**src/rtl/hci_ecc_scrubber_pkg.sv**
```systemverilog
// Shared types and helpers for the TCDM ECC scrubber and its Hsiao codec.
package hci_package;

    typedef enum logic [1:0] {
        IDLE  = 2'd0,
        READ  = 2'd1,
        CHECK = 2'd2,
        WRITE = 2'd3
    } scrub_state_e;

    // Number of Hsiao check bits needed to protect dw data bits (SEC-DED).
    function automatic int unsigned HSIAO_EW(input int unsigned dw);
        return $clog2(dw) + 2;
    endfunction

    // Parity-check column for data bit idx: the idx-th odd-weight (>=3) value
    // of ew bits, ordered by weight first and numeric value second.
    function automatic logic [31:0] hsiao_col(input int unsigned ew, input int unsigned idx);
        int unsigned found;
        logic [31:0] col;
        found = 0;
        col   = '0;
        for (int unsigned w = 3; w <= ew; w += 2) begin
            for (int unsigned v = 1; v < (32'd1 << ew); v++) begin
                if ($countones(v) == w) begin
                    if (found == idx) col = v;
                    found++;
                end
            end
        end
        return col;
    endfunction

endpackage

```
**src/rtl/hci_ecc_scrubber_hsiao.sv**
```systemverilog
// Hsiao SEC-DED encoder and decoder; codewords are laid out as {ecc, data}.
module hsiao_ecc_enc
    import hci_package::*;
#(
    parameter int unsigned DataWidth = 32,
    parameter int unsigned ProtWidth = 7
) (
    input  logic [DataWidth-1:0]           data,
    output logic [ProtWidth+DataWidth-1:0] code
);

    logic [ProtWidth-1:0] contrib [DataWidth];
    logic [ProtWidth-1:0] ecc;

    for (genvar i = 0; i < DataWidth; i++) begin : g_col
        localparam logic [31:0] ColFull = hsiao_col(ProtWidth, i);
        assign contrib[i] = data[i] ? ColFull[ProtWidth-1:0] : '0;
    end

    // Each check bit is the parity of the data bits whose column selects it.
    always_comb begin
        ecc = '0;
        for (int i = 0; i < int'(DataWidth); i++) begin
            ecc = ecc ^ contrib[i];
        end
    end

    assign code = {ecc, data};

endmodule

module hsiao_ecc_dec
    import hci_package::*;
#(
    parameter int unsigned DataWidth = 32,
    parameter int unsigned ProtWidth = 7
) (
    input  logic [ProtWidth+DataWidth-1:0] code,
    output logic [DataWidth-1:0]           data,
    output logic [1:0]                     err
);

    logic [ProtWidth+DataWidth-1:0] recoded;
    logic [ProtWidth-1:0]           syndrome;
    logic [DataWidth-1:0]           match;

    hsiao_ecc_enc #(
        .DataWidth (DataWidth),
        .ProtWidth (ProtWidth)
    ) i_reenc (
        .data (code[DataWidth-1:0]),
        .code (recoded)
    );

    assign syndrome = recoded[ProtWidth+DataWidth-1:DataWidth] ^ code[ProtWidth+DataWidth-1:DataWidth];

    for (genvar i = 0; i < DataWidth; i++) begin : g_match
        localparam logic [31:0] ColFull = hsiao_col(ProtWidth, i);
        assign match[i] = (syndrome == ColFull[ProtWidth-1:0]);
    end

    // A data-column syndrome flips exactly that data bit; check-bit errors leave data alone.
    assign data = code[DataWidth-1:0] ^ match;

    // Odd syndromes that hit a column are single errors; even ones are double errors,
    // odd ones hitting nothing are reported as uncorrectable multi-bit errors.
    always_comb begin
        err = 2'b00;
        if (syndrome != '0) begin
            if (^syndrome) begin
                err = ((|match) || $onehot(syndrome)) ? 2'b01 : 2'b11;
            end else begin
                err = 2'b10;
            end
        end
    end

endmodule

```
**src/rtl/hci_ecc_scrubber.sv**
```systemverilog
// Background scrubber for one Hsiao-protected TCDM bank: walks the address
// space, writes back single-bit corrections and records uncorrectable errors.
// Bank handshake: scrub_req_o is held with stable address/data until a cycle
// with scrub_gnt_i high; that cycle completes the access. Read data is valid
// on scrub_rdata_i in the cycle after the read grant.
module hci_ecc_scrubber
    import hci_package::*;
#(
    parameter int unsigned DW       = 32,
    parameter int unsigned EW       = HSIAO_EW(DW),
    parameter int unsigned NumWords = 1024,
    parameter int unsigned AW       = $clog2(NumWords),
    parameter int unsigned CntW     = 16
) (
    input  logic                 clk_i,
    input  logic                 rst_ni,
    input  logic                 scrub_enable_i,
    input  logic [31:0]          scrub_interval_i,
    input  logic                 core_req_i,
    input  logic                 core_wen_i,
    input  logic [AW-1:0]        core_add_i,
    output logic                 scrub_req_o,
    input  logic                 scrub_gnt_i,
    output logic                 scrub_wen_o,
    output logic [AW-1:0]        scrub_add_o,
    output logic [DW+EW-1:0]     scrub_wdata_o,
    input  logic [DW+EW-1:0]     scrub_rdata_i,
    input  logic                 cnt_clear_i,
    output logic [CntW-1:0]      corr_cnt_o,
    output logic [CntW-1:0]      uncorr_cnt_o,
    output logic [AW-1:0]        uncorr_add_o,
    output logic                 uncorr_pulse_o,
    output logic                 sweep_done_o,
    output scrub_state_e         scrub_state_o
);

    localparam logic [AW-1:0] LastAddr = AW'(NumWords - 1);

    scrub_state_e      state_q, state_d;
    logic [AW-1:0]     addr_q;
    logic [31:0]       ivl_q;
    logic [DW+EW-1:0]  wdata_q;
    logic [CntW-1:0]   corr_q, uncorr_q;
    logic [AW-1:0]     uncorr_add_q;
    logic              uncorr_pulse_q, sweep_done_q;

    logic [DW-1:0]     dec_data;
    logic [1:0]        dec_err;
    logic [DW+EW-1:0]  enc_code;
    logic              is_corr, is_uncorr, core_hit, advance;

    hsiao_ecc_dec #(
        .DataWidth (DW),
        .ProtWidth (EW)
    ) i_dec (
        .code (scrub_rdata_i),
        .data (dec_data),
        .err  (dec_err)
    );

    hsiao_ecc_enc #(
        .DataWidth (DW),
        .ProtWidth (EW)
    ) i_enc (
        .data (dec_data),
        .code (enc_code)
    );

    assign is_corr   = (dec_err == 2'b01);
    assign is_uncorr = dec_err[1];
    // A core write to the word under scrub carries newer data than our correction.
    assign core_hit  = core_req_i && !core_wen_i && (core_add_i == addr_q);
    assign advance   = ((state_q == CHECK) || (state_q == WRITE)) && (state_d == IDLE);

    // Next-state: wait out the interval, read, check, optionally write back.
    always_comb begin
        state_d = state_q;
        unique case (state_q)
            IDLE:  if (scrub_enable_i && (ivl_q == '0)) state_d = READ;
            READ:  if (scrub_gnt_i) state_d = CHECK;
            CHECK: state_d = (is_corr && !core_hit) ? WRITE : IDLE;
            WRITE: if (scrub_gnt_i || core_hit) state_d = IDLE;
            default: state_d = IDLE;
        endcase
    end

    // Bank request outputs decoded from the current state only.
    always_comb begin
        scrub_req_o = (state_q == READ) || (state_q == WRITE);
        scrub_wen_o = (state_q == READ);
        scrub_add_o = scrub_req_o ? addr_q : '0;
    end

    // State, address walk, interval counter, writeback codeword and error statistics.
    always_ff @(posedge clk_i or negedge rst_ni) begin
        if (!rst_ni) begin
            state_q        <= IDLE;
            addr_q         <= '0;
            ivl_q          <= '0;
            wdata_q        <= '0;
            corr_q         <= '0;
            uncorr_q       <= '0;
            uncorr_add_q   <= '0;
            uncorr_pulse_q <= 1'b0;
            sweep_done_q   <= 1'b0;
        end else begin
            state_q <= state_d;

            if ((state_q != IDLE) && (state_d == IDLE)) begin
                ivl_q <= scrub_interval_i;
            end else if ((state_q == IDLE) && scrub_enable_i && (ivl_q != '0)) begin
                ivl_q <= ivl_q - 32'd1;
            end

            if (state_q == CHECK) wdata_q <= enc_code;

            if (advance) addr_q <= (addr_q == LastAddr) ? '0 : addr_q + 1'b1;
            sweep_done_q <= advance && (addr_q == LastAddr);

            uncorr_pulse_q <= (state_q == CHECK) && is_uncorr;
            if ((state_q == CHECK) && is_uncorr) uncorr_add_q <= addr_q;

            if (cnt_clear_i) begin
                corr_q <= '0;
            end else if ((state_q == CHECK) && is_corr && (corr_q != '1)) begin
                corr_q <= corr_q + 1'b1;
            end

            if (cnt_clear_i) begin
                uncorr_q <= '0;
            end else if ((state_q == CHECK) && is_uncorr && (uncorr_q != '1)) begin
                uncorr_q <= uncorr_q + 1'b1;
            end
        end
    end

    assign scrub_wdata_o  = wdata_q;
    assign corr_cnt_o     = corr_q;
    assign uncorr_cnt_o   = uncorr_q;
    assign uncorr_add_o   = uncorr_add_q;
    assign uncorr_pulse_o = uncorr_pulse_q;
    assign sweep_done_o   = sweep_done_q;
    assign scrub_state_o  = state_q;

endmodule

```
**config.mk**
```make
export PLATFORM = asap7
export DESIGN_NAME = hci_ecc_scrubber
export DESIGN_NICKNAME = d
export VERILOG_FILES = /design/src/rtl/hci_ecc_scrubber_pkg.sv /design/src/rtl/hci_ecc_scrubber_hsiao.sv /design/src/rtl/hci_ecc_scrubber.sv
export SDC_FILE = /design/constraint.sdc
export NUM_CORES = 1
export LEC_CHECK = 0
export BUFFER_PORTS_ARGS = -buffer_cell BUFx2_ASAP7_75t_R
export CAP_MARGIN = 10
export CORE_MARGIN = 3
export CORE_UTILIZATION = 50
export CORNER = BC
export DETAILED_ROUTE_END_ITERATION = 8
export PLACE_DENSITY = 0.73
export SYNTH_ARGS = -nofsm -noshare
export SYNTH_HDL_FRONTEND = slang
export SYNTH_HIERARCHICAL = 1
export SYNTH_MINIMUM_KEEP_SIZE = 0
export SYNTH_SLANG_ARGS = --single-unit
```
**constraint.sdc**
```tcl
# times in ps, capacitances in fF
create_clock -name clk_i -period 500 [get_ports clk_i]
set_input_delay 50 -clock clk_i [delete_from_list [all_inputs] [get_ports clk_i]]
set_output_delay 50 -clock clk_i [all_outputs]
set_load 2 [all_outputs]
```
==> summary.txt, run 1 <==
STA
  • Min cycle time layout: 440 ps
  • Setup_tns: 0 ps
  • Pins Over Slew Limit: 0
  • # setup viols final: 0
  • Final clock skew: 4.21 ps
  • Worst slew pin tran: between 200 and 300 ps
  • Slew HR: between 20% and 30%
  • Final Hold Vio Count: 0
  • Min Hold Slack: 4.16 ps
  • Tcrit/Tclk final: 87.9%
  • Max Clk Rate: roughly 2300 MHz
  • RSZ-0062 raised after global routing: false

Finish
  • Share of cells above drive strength 1: approximately a third
  • Layout area overhead: 17.5%
  • Ant diodes: 0
  • Fin nets: roughly 1400

Floorplanning
  • Die ar.: 519 um^2
  • Row Count: 61
  • Starting Density: about 50%
  • CORE AREA: approximately 280 um^2
  • IO Pins: 185
  • Die Y: approximately 23 um
  • Die Wd: 22.8 um

Pwr
  • Internal power: around 1.4 mW
  • Comb power frac: between 50% and 60%
  • Seq pwr share: between 20% and 30%
  • Sw Ratio: 39.3%
  • Power per cell area: between 10000 and 15000 nW/um^2
  • Clock share of power: between 10% and 20%
  • P_sw: 0.932 mW
  • Worst vdd ir: 0.00513 V
  • Tot Pwr: 2.37 mW
  • Leak: slightly below 100 nW

Run status
  • Status: finished clean

Setup path
  • Setup CP Type: input port to flip-flop
  • CP max-delay cell: FAx1
  • Critical Path Source Type: input port
  • CP Cell Sequence: BUFx2 > XNOR2x1 > XNOR2x1 > XNOR2x1 > XNOR2x1 > XNOR2x2 > OR2x2 > AND2x2 > FAx1 > MAJx2 > OA22x2 > OR3x1 > AND5x2 > INVx1 > AND4x1 > BUFx3 > OAI21x1 > OR4x1 > NAND2x1 > AND3x1
  • Crit path DAT: between 400 and 500 ps
  • Crit end category: flip-flop
  • Reg2reg path depth: 7
  • Cell mode on critical path: XNOR2x1
  • Crit. path cell count: 20
  • CP delay by family, top: simple AND/OR/NAND/NOR gates
  • Worst Path Buf+Inv: 3
  • CP max stage delay: 37 ps
  • CP max FO: 12
  • Worst EP required: 544 ps

Drt
  • Routed len/inst: ~2.3 um
  • DRC errors left: 0
  • Wire length on M4: ~420 um
  • WL M3: roughly 1.6 mm
  • DRT Pass-1 Iters: 3
  • Routed vias/inst: 6.72
  • M2 WL: approximately 1.1 mm
  • Routed via count: approximately 9600
  • WL final: 3.26 mm
  • DRT antenna net count: 0
  • Drt first-iter violations: 198

Worst hold path
  • Worst Hold Class: input port to flip-flop
  • Hold path depth: 2

Synthesis
  • Mapped Avg Cell Area: around 0.14 um^2
  • Synth Cell Area: around 140 um^2
  • Number of synthesis warnings: 35
  • Cells after Synth: a little over 1000

Clock tree
  • Post-CTS Setup Bufs: 0
  • CTS tree: done
  • CTS Root Cell: BUFx4
  • Resized cells post-CTS: 0
  • Sink Count: around 130
  • Max Root-Sink Buffers: 2
  • Clk slew on worst S/H paths: about 13 ps
  • Num CTS Buffers: 17
  • Insertion delay to the later sink of the worst-skew pair: 63 ps
  • CTS H-Tree Depth: 4
  • CTS hold repair buffers: 2

Global route
  • Gr usage total: 7.43%
  • Gr ovfl total: 0
  • Pin count of the biggest net entering global routing: just under 80
  • First-pass GRT wire length: roughly 4.9 mm
  • Vias in the first global route: 8839

Place
  • Gpl congestion: around 0.55
  • Detailed placement HPWL: roughly 2.7 mm
  • # port buffers: 184

Flow run
  • Maxcap violations: 0
power groups by stage:
stage                     Sequential (mW)  Combinational (mW)  Clock, mW
after floorplan                     0.570                1.16          0
after global placement              0.604                1.34          0
after detailed placement            0.604                1.35          0
after CTS                           0.599                1.35      0.429
after global routing                0.607                1.41      0.442
final                               0.598                1.35      0.424
routing by layer:
layer	part of all wire [%]	vias to the layer above	GRT usage, %
M5	4.4	2	2.16
M2	32	5302	14.8
M6	0	0	0
M1	-	3553	-
M3	50	657	15.8
M4	13	116	3.42
M7	0	-	0
final timing paths:
| kind | start | slack [ps] | end |
|---|---|---|---|
| min in group asynchronous | rst_ni | 4 | uncorr_add_o[7]$_DFFE_PN0P_ |
| min | scrub_interval_i[16] | 4 | ivl_q[16]$_DFFE_PN0P_ |
| max in group asynchronous | rst_ni | 413 | uncorr_cnt_o[7]$_DFFE_PN0P_ |
| min reg2reg | corr_cnt_o[15]$_DFFE_PN0P_ | 42 | corr_cnt_o[15]$_DFFE_PN0P_ |
| max | scrub_rdata_i[9] | 60 | corr_cnt_o[9]$_DFFE_PN0P_ |
| max reg2reg | scrub_state_o[0]$_DFF_PN0_ | 218 | uncorr_cnt_o[4]$_DFFE_PN0P_ |
worst register-to-register path: cells and delay by family, from the launching register on:
family	cells	stage delay, ps
AOI/OAI and AO/OA	1	21
and+or+nand+nor	4	106
DFF	1	88
buffers and inverters	2	54
placed cells by master, fill, tap and decap left out, types with 2 or more instances in the layout:
cell / n
XNOR2x2: 81
OR5x1: 8
INVx4: 4
NAND2x1: 46
AO21x2: 11
OA211x2: 2
BUFx2: 190
BUFx10: 16
NOR2x1: 59
XNOR2x1: 109
OAI21x1: 5
OR3x1: 63
INVx1: 129
OR4x1: 19
OR3x4: 3
AOI21x1: 4
DFFASRHQNx1: 127
INVx3: 2
BUFx12: 3
BUFx6f: 3
BUFx3: 21
AO22x1: 4
AND4x1: 17
AO32x1: 14
AND2x2: 25
AO21x1: 78
OR3x2: 3
OA22x2: 3
AO221x1: 11
AND5x1: 6
INVx5: 5
XOR2x2: 18
TIEHIx1: 127
AND3x1: 39
XOR2x1: 6
OA21x2: 21
OR2x2: 18
sequential cells by signal (all words and copies together) (netlist names):
| signal | count |
|---|---|
| uncorr_pulse_o | 1 |
| ivl_q | 32 |
| scrub_state_o | 2 |
| scrub_wdata_o | 39 |
| uncorr_add_o | 10 |
| uncorr_cnt_o | 16 |
| corr_cnt_o | 16 |
| addr_q | 10 |
| sweep_done_o | 1 |
layout make-up:
cell class              count  area [um^2]
inverters                 131         5.80
clock buffers              22         4.32
well taps                 122         3.56
clock inverters            10        0.904
repair buffers            214         16.4
multi-input cells         679         80.5
fillers                  1515          111
tie cells                 127         5.55
flip-flops and latches    127         48.1
stage by stage:
| step | std cells | utilization (%) | setup slack [ps] | cell area [um^2] |
|---|---|---|---|---|
| 2_1_floorplan | 1141 | - | 18.6 | 146 |
| 6_report | 1432 | 59.9 | 60.4 | 165 |
| 3_5_place_dp | 1393 | 57.7 | 1.73 | 159 |
| 5_1_grt | 1432 | 59.9 | 48.8 | 165 |
| 3_3_place_gp | 1393 | 57.7 | 6.20 | 159 |
| 4_1_cts | 1427 | 59.7 | 63.3 | 165 |
Note: power is estimated with default switching activity, not from simulation.
==> run 2: changes to the inputs <==
--- a/config.mk
+++ b/config.mk
@@ -5,13 +5,14 @@
 export SDC_FILE = /design/constraint.sdc
 export NUM_CORES = 1
 export LEC_CHECK = 0
+export ABC_AREA = 1
 export BUFFER_PORTS_ARGS = -buffer_cell BUFx2_ASAP7_75t_R
 export CAP_MARGIN = 10
 export CORE_MARGIN = 3
 export CORE_UTILIZATION = 50
 export CORNER = BC
 export DETAILED_ROUTE_END_ITERATION = 8
-export PLACE_DENSITY = 0.73
+export PLACE_DENSITY = 0.72
 export SYNTH_ARGS = -nofsm -noshare
 export SYNTH_HDL_FRONTEND = slang
 export SYNTH_HIERARCHICAL = 1
==> summary.txt, run 2 <==
Global route
  • Vias in the first global route: 10600 (+20%)
  • Gr ovfl total: 0 (unchanged)
  • Pin count of the biggest net entering global routing: 75 (-5.1%)
  • Gr usage total: 7.64% (+0.20 points)
  • Most Crowded Layer GR: M2
  • Grt M4 use: 3.49% (+0.070 points)
  • GR Layer Usage M3: 15.4% (-0.41 points)
  • First-pass GRT wire length: 5.90 mm (+22%)
  • M2 Use GR: 16.3% (+1.5 points)

Drt
  • DRC errors left: 0 (unchanged)
  • Drt first-iter violations: 206 (+4.0%)
  • Routed via count: 11300 (+17%)
  • Routed len/inst: 2.19 um (-3.8%)
  • Routed vias/inst: 6.43 (-4.3%)
  • DRT Pass-1 Iters: 4 (+1)
  • DRT antenna net count: 0 (unchanged)
  • WL final: 3.85 mm (+18%)

Pwr
  • Clock share of power: 18.6% (+0.7 points)
  • Worst vdd ir: 0.00403 V (-21%)
  • Power per cell area: 11700 nW/um^2 (-18%)
  • Comb power frac: 60.4% (+3.5 points)
  • Seq pwr share: 21.1% (-4.1 points)
  • Leak: 126 nW (+30%)
  • P_sw: 0.958 mW (+2.9%)
  • Internal power: 1.40 mW (-3.0%)
  • Sw Ratio: 40.7% (+1.4 points)

Clock tree
  • Sink Count: 127 (unchanged)
  • Max Root-Sink Buffers: 2 (unchanged)
  • Clk slew on worst S/H paths: 11 ps (-2 ps)
  • Num CTS Buffers: 17 (unchanged)
  • Insertion delay to the later sink of the worst-skew pair: 65 ps (+2 ps)
  • CTS H-Tree Depth: 4 (unchanged)
  • CTS Root Cell: BUFx4
  • CTS tree: done
  • Resized cells post-CTS: 0 (unchanged)

STA
  • Final Hold Vio Count: 0 (unchanged)
  • Final clock skew: 5.00 ps (+0.790 ps)
  • Tcrit/Tclk final: 93.8% (+5.9 points)
  • # setup viols final: 0 (unchanged)
  • Min cycle time layout: 469 ps (+29.5 ps)
  • Slew HR: 20.5% (-0.44 points)
  • Worst slew pin tran: 254 ps (+1.41 ps)
  • RSZ-0062 raised after global routing: false
  • Pins Over Slew Limit: 0 (unchanged)
  • Max Clk Rate: 2130 MHz (-6.3%)

Finish
  • Layout area overhead: 16.5%
  • Fin nets: 1701 (+23%)
  • Multi-input gate area: 110 um^2 (+37%)
  • Most frequent cells in the layout: BUFx2, NAND2x1, XOR2x2
  • Reg area: 48.1 um^2 (unchanged)
  • Most common cell after layout, fill and taps aside: BUFx2
  • Filler cells: 1801 (+19%)
  • Ant diodes: 0 (unchanged)
  • Max reg flops: 39 (unchanged)
  • Share of cells above drive strength 1: 37.3% (+4.1 points)
  • Design area: 201 um^2 (+22%)
  • Layout Cells excl Fill: 1757 (+23%)

Run status
  • Status: finished clean

Synthesis
  • Cells after Synth: 1273 (+25%)
  • Number of synthesis warnings: 35 (unchanged)
  • Mapped Avg Cell Area: 0.136 um^2 (-2.1%)
  • Synth Cell Area: 173 um^2 (+23%)

Floorplanning
  • Starting Density: 51.5% (+0.53 points)
  • Row Count: 67 (+9.8%)
  • CORE AREA: 335 um^2 (+22%)
  • Die Wd: 24.6 um (+8.0%)
  • Die Y: 24.6 um (+8.0%)
  • IO Pins: 185 (unchanged)
  • Die ar.: 604 um^2 (+17%)

Setup path
  • CP max-delay cell: FAx1
  • Critical Path Source Type: input port
  • Reg2reg end: ivl_q[13]$_DFFE_PN0P_
  • R2R Path Start: scrub_state_o[0]$_DFF_PN0_
  • CP max FO: 10 (-2)
  • Reg2reg path depth: 10 (+3)
  • Worst Path Buf+Inv: 4 (+1)
  • Worst EP required: 544 ps (about the same)
  • CP max stage delay: 61 ps (+24 ps)
  • Crit end category: flip-flop
  • Crit path DAT: 513 ps (+30 ps)
  • Worst R2R Setup Slack: 177 ps (-41 ps)
  • Setup CP Type: input port to flip-flop
  • CP delay by family, top: simple AND/OR/NAND/NOR gates

Flow run
  • Maxcap violations: 0 (unchanged)

Worst hold path
  • Hold path depth: 2 (unchanged)
  • Hold path startpoint: scrub_gnt_i
  • Worst Hold Class: input port to flip-flop
  • Min-Delay Endpoint: scrub_state_o[1]$_DFF_PN0_

Place
  • # port buffers: 184 (unchanged)
  • Post-DP Area: 194 um^2 (+22%)
  • Gpl congestion: 0.581 (+5.6%)
  • Placed instance count: 1698 (+22%)
  • Detailed placement HPWL: 3.18 mm (+19%)
-- run 2: layer usage --
layer	vias to the layer above	routed length [um]	share of wire, %
M7	-	0	0
M6	0	0	0
M5	2	132	3.4
M4	108	394	10
M3	523	1890	49
M2	6259	1430	37
M1	4412	-	-
-- run 2: cell type report --
class                   instances  share of cell area, %
inverters                     161                   3.56
multi-input cells             908                   54.8
flip-flops and latches        127                   23.9
clock buffers                  27                   2.53
well taps                     134                   1.94
clock inverters                 3                  0.109
repair buffers                270                   10.4
tie cells                     127                   2.76
-- run 2: power by group through the flow --
stage | Combinational [mW] | Sequential (mW) | Clock (mW)
floorplan | 1.23 | 0.491 | 0
global placement | 1.41 | 0.501 | 0
detailed placement | 1.42 | 0.501 | 0
CTS | 1.43 | 0.496 | 0.444
global route | 1.48 | 0.503 | 0.459
finish | 1.42 | 0.496 | 0.437
-- run 2: per-stage QoR --
step	power [mW]	setup WS [ps]	hold slack [ps]	util, %	TNS [ps]
3_5_place_dp	1.93	-26.7	41.0	57.9	-682
6_report	2.35	30.9	5.50	60.1	0
4_1_cts	2.37	34.7	0.110	60.0	0
5_1_grt	2.45	20.1	0.607	60.1	0
2_1_floorplan	1.72	0.287	33.1	-	0
3_3_place_gp	1.91	-19.5	40.0	57.9	-381
-- run 2: worst max path at each step --
stage,to,slack (ps),depth (start not counted),startpoint
after floorplan,addr_q[2]$_DFFE_PN0P_,0.3,24,scrub_rdata_i[6]
after global placement,addr_q[6]$_DFFE_PN0P_,-19,26,scrub_rdata_i[15]
after detailed placement,addr_q[6]$_DFFE_PN0P_,-27,26,scrub_rdata_i[15]
after global routing,addr_q[6]$_DFFE_PN0P_,20,26,scrub_rdata_i[15]
final,addr_q[6]$_DFFE_PN0P_,31,26,scrub_rdata_i[15]
after CTS,addr_q[6]$_DFFE_PN0P_,35,26,scrub_rdata_i[15]
-- run 2: what timing repair did --
| item | 4_1_cts | 5_1_grt |
|---|---|---|
| endpoints found under the hold margin | 27 | 2 |
| hold buffers | 27 | 2 |
| endpoints found under the setup margin | 0 | 0 |
| setup buffers | 0 | 0 |
==> run 3: changes to the inputs <==
--- a/config.mk
+++ b/config.mk
@@ -11,6 +11,7 @@
 export CORE_MARGIN = 3
 export CORE_UTILIZATION = 50
 export CORNER = BC
+export CTS_BUF_LIST = BUFx2_ASAP7_75t_R
 export DETAILED_ROUTE_END_ITERATION = 8
 export PLACE_DENSITY = 0.72
 export SYNTH_ARGS = -nofsm -noshare
==> summary.txt, run 3 (same netlist as run 2, synthesis figures left out) <==
Setup path
  • Reg2reg end: ivl_q[13]$_DFFE_PN0P_
  • Setup CP Type: input port to flip-flop
  • Worst R2R Setup Slack: 175 ps (-2 ps)
  • CP Launch Point: scrub_rdata_i[15]
  • Crit path DAT: 512 ps (about the same)
  • Worst EP required: 543 ps (about the same)
  • Reg2reg path depth: 10 (unchanged)
  • Crit end category: flip-flop
  • R2R Path Start: scrub_state_o[0]$_DFF_PN0_
  • Critical Path Source Type: input port
  • CP max FO: 10 (unchanged)

Place
  • Detailed placement HPWL: 3.18 mm (unchanged)
  • # port buffers: 184 (unchanged)
  • Placed instance count: 1698 (unchanged)
  • Place WS: -26.7 ps (unchanged)
  • Post-DP Area: 194 um^2 (unchanged)
  • Gpl congestion: 0.581 (unchanged)

Finish
  • Final core occ: 59.1% (-0.94 points)
  • Design area: 198 um^2 (-1.6%)
  • Fin nets: 1702 (+0.059%)
  • Ant diodes: 0 (unchanged)
  • Max reg flops: 39 (unchanged)
  • Most common cell after layout, fill and taps aside: BUFx2
  • Layout area overhead: 14.7%
  • Filler cells: 1847 (+2.6%)
  • Most frequent cells in the layout: BUFx2, NAND2x1, XOR2x2
  • Layout Cells excl Fill: 1758 (+0.057%)
  • Share of cells above drive strength 1: 37.4% (+0.039 points)

Flow run
  • Maxcap violations: 0 (unchanged)

Floorplanning
  • Row Count: 67 (unchanged)
  • Die Y: 24.6 um (unchanged)
  • CORE AREA: 335 um^2 (unchanged)
  • IO Pins: 185 (unchanged)
  • Die ar.: 604 um^2 (unchanged)
  • Starting Density: 51.5% (unchanged)
  • Die Wd: 24.6 um (unchanged)

Drt
  • DRT Pass-1 Iters: 4 (unchanged)
  • Drt first-iter violations: 184 (-11%)
  • Routed via count: 11300 (+0.31%)
  • WL final: 3.83 mm (-0.52%)
  • DRT antenna net count: 0 (unchanged)
  • Routed vias/inst: 6.45 (+0.25%)
  • Routed len/inst: 2.18 um (-0.58%)
  • DRC errors left: 0 (unchanged)

Clock tree
  • Num CTS Buffers: 17 (unchanged)
  • Post-CTS Setup Bufs: 0 (unchanged)
  • Sink Count: 127 (unchanged)
  • Clk slew on worst S/H paths: 22 ps (+11 ps)
  • CTS tree: done
  • Resized cells post-CTS: 0 (unchanged)
  • Insertion delay to the later sink of the worst-skew pair: 61 ps (-3 ps)
  • CTS Root Cell: BUFx2
  • CTS H-Tree Depth: 4 (unchanged)
  • CTS hold repair buffers: 29 (+7.4%)
  • Max Root-Sink Buffers: 2 (unchanged)

Worst hold path
  • Hold path startpoint: scrub_interval_i[0]
  • Hold path depth: 3 (+1)
  • Worst Hold Class: input port to flip-flop
  • Min-Delay Endpoint: ivl_q[0]$_DFFE_PN0P_

Global route
  • Gr ovfl total: 0 (unchanged)
  • First-pass GRT wire length: 5.87 mm (-0.47%)
  • Pin count of the biggest net entering global routing: 75 (unchanged)
  • Vias in the first global route: 10600 (-0.42%)
  • Gr usage total: 7.60% (-0.041 points)

STA
  • RSZ-0062 raised after global routing: false
  • Tcrit/Tclk final: 93.8% (about the same)
  • Setup_tns: 0 ps (unchanged)
  • Final clock skew: 5.36 ps (+0.362 ps)
  • # setup viols final: 0 (unchanged)
  • Worst setup margin: 30.9 ps (-0.0540 ps)
  • Pins Over Slew Limit: 0 (unchanged)
  • Min cycle time layout: 469 ps (+0.0540 ps)
  • Final Hold Vio Count: 0 (unchanged)
  • Slew HR: 21.1% (+0.56 points)
  • Max Clk Rate: 2130 MHz (about the same)
  • Worst slew pin tran: 253 ps (-1.80 ps)

Pwr
  • Worst vdd ir: 0.00401 V (-0.44%)
  • Leak: 122 nW (-2.9%)
  • Power per cell area: 10700 nW/um^2 (-8.7%)

Run status
  • Status: finished clean
-- run 3: cell count changes in the layout (fill, tap and decap cells not counted), sizes merged --
cell / change
BUF: -7
INV: +8
-- run 3: worst max path at each step --
stage | slack (ps) | to
2_1_floorplan | 0.3 | addr_q[2]$_DFFE_PN0P_
3_3_place_gp | -19 | addr_q[6]$_DFFE_PN0P_
3_5_place_dp | -27 | addr_q[6]$_DFFE_PN0P_
4_1_cts | 36 | addr_q[6]$_DFFE_PN0P_
5_1_grt | 24 | addr_q[6]$_DFFE_PN0P_
6_report | 31 | addr_q[6]$_DFFE_PN0P_
-- run 3: routing by layer --
layer	GRT usage, %	routed length (um)
M7	0	0
M4	3.37	399
M5	1.97	130
M3	15.2	1860
M2	16.3	1440
M6	0	0
-- run 3: power by group --
group	total (mW)	switching [mW]	leakage, nW	internal (mW)
registers	0.492	0.0954	13.3	0.397
logic	1.42	0.708	108	0.713
clock network	0.201	0.142	1.23	0.0585
total	2.11	0.946	122	1.17
-- run 3: final cells by class --
type	count	area [um^2]	share of cell area, %
tap	134	3.91	1.97
multi-input combinational	908	110	55.7
clock inverter	11	0.685	0.346
timing repair buffer	271	21.0	10.6
inverter	161	7.16	3.61
sequential	127	48.1	24.3
tie	127	5.55	2.80
clock buffer	19	1.39	0.699
-- run 3: stage by stage --
stage / hold WS, ps / power [mW]
after floorplan: 33.1 / 1.72
after global placement: 40.0 / 1.91
after detailed placement: 41.0 / 1.93
after CTS: 3.30 / 2.13
after global routing: 2.01 / 2.20
final: 9.66 / 2.11
-- run 3: critical path, cell delays in order --
cell	delay, ps
BUFx2	14
XOR2x2	31
XOR2x2	28
NAND2x1	8
AOI21x1	10
NOR2x1	11
XOR2x1	22
XOR2x2	30
NAND2x2	8
AND2x4	15
FAx1	61
AOI22x1	21
NAND2x1	9
NOR2x1	11
NOR2x1	10
NAND3x1	14
NOR2x2	9
INVx1	8
AND3x4	21
AO21x2	15
INVx1	8
OAI21x1	15
NOR2x2	23
BUFx3	25
NAND3x1	13
OA21x2	18
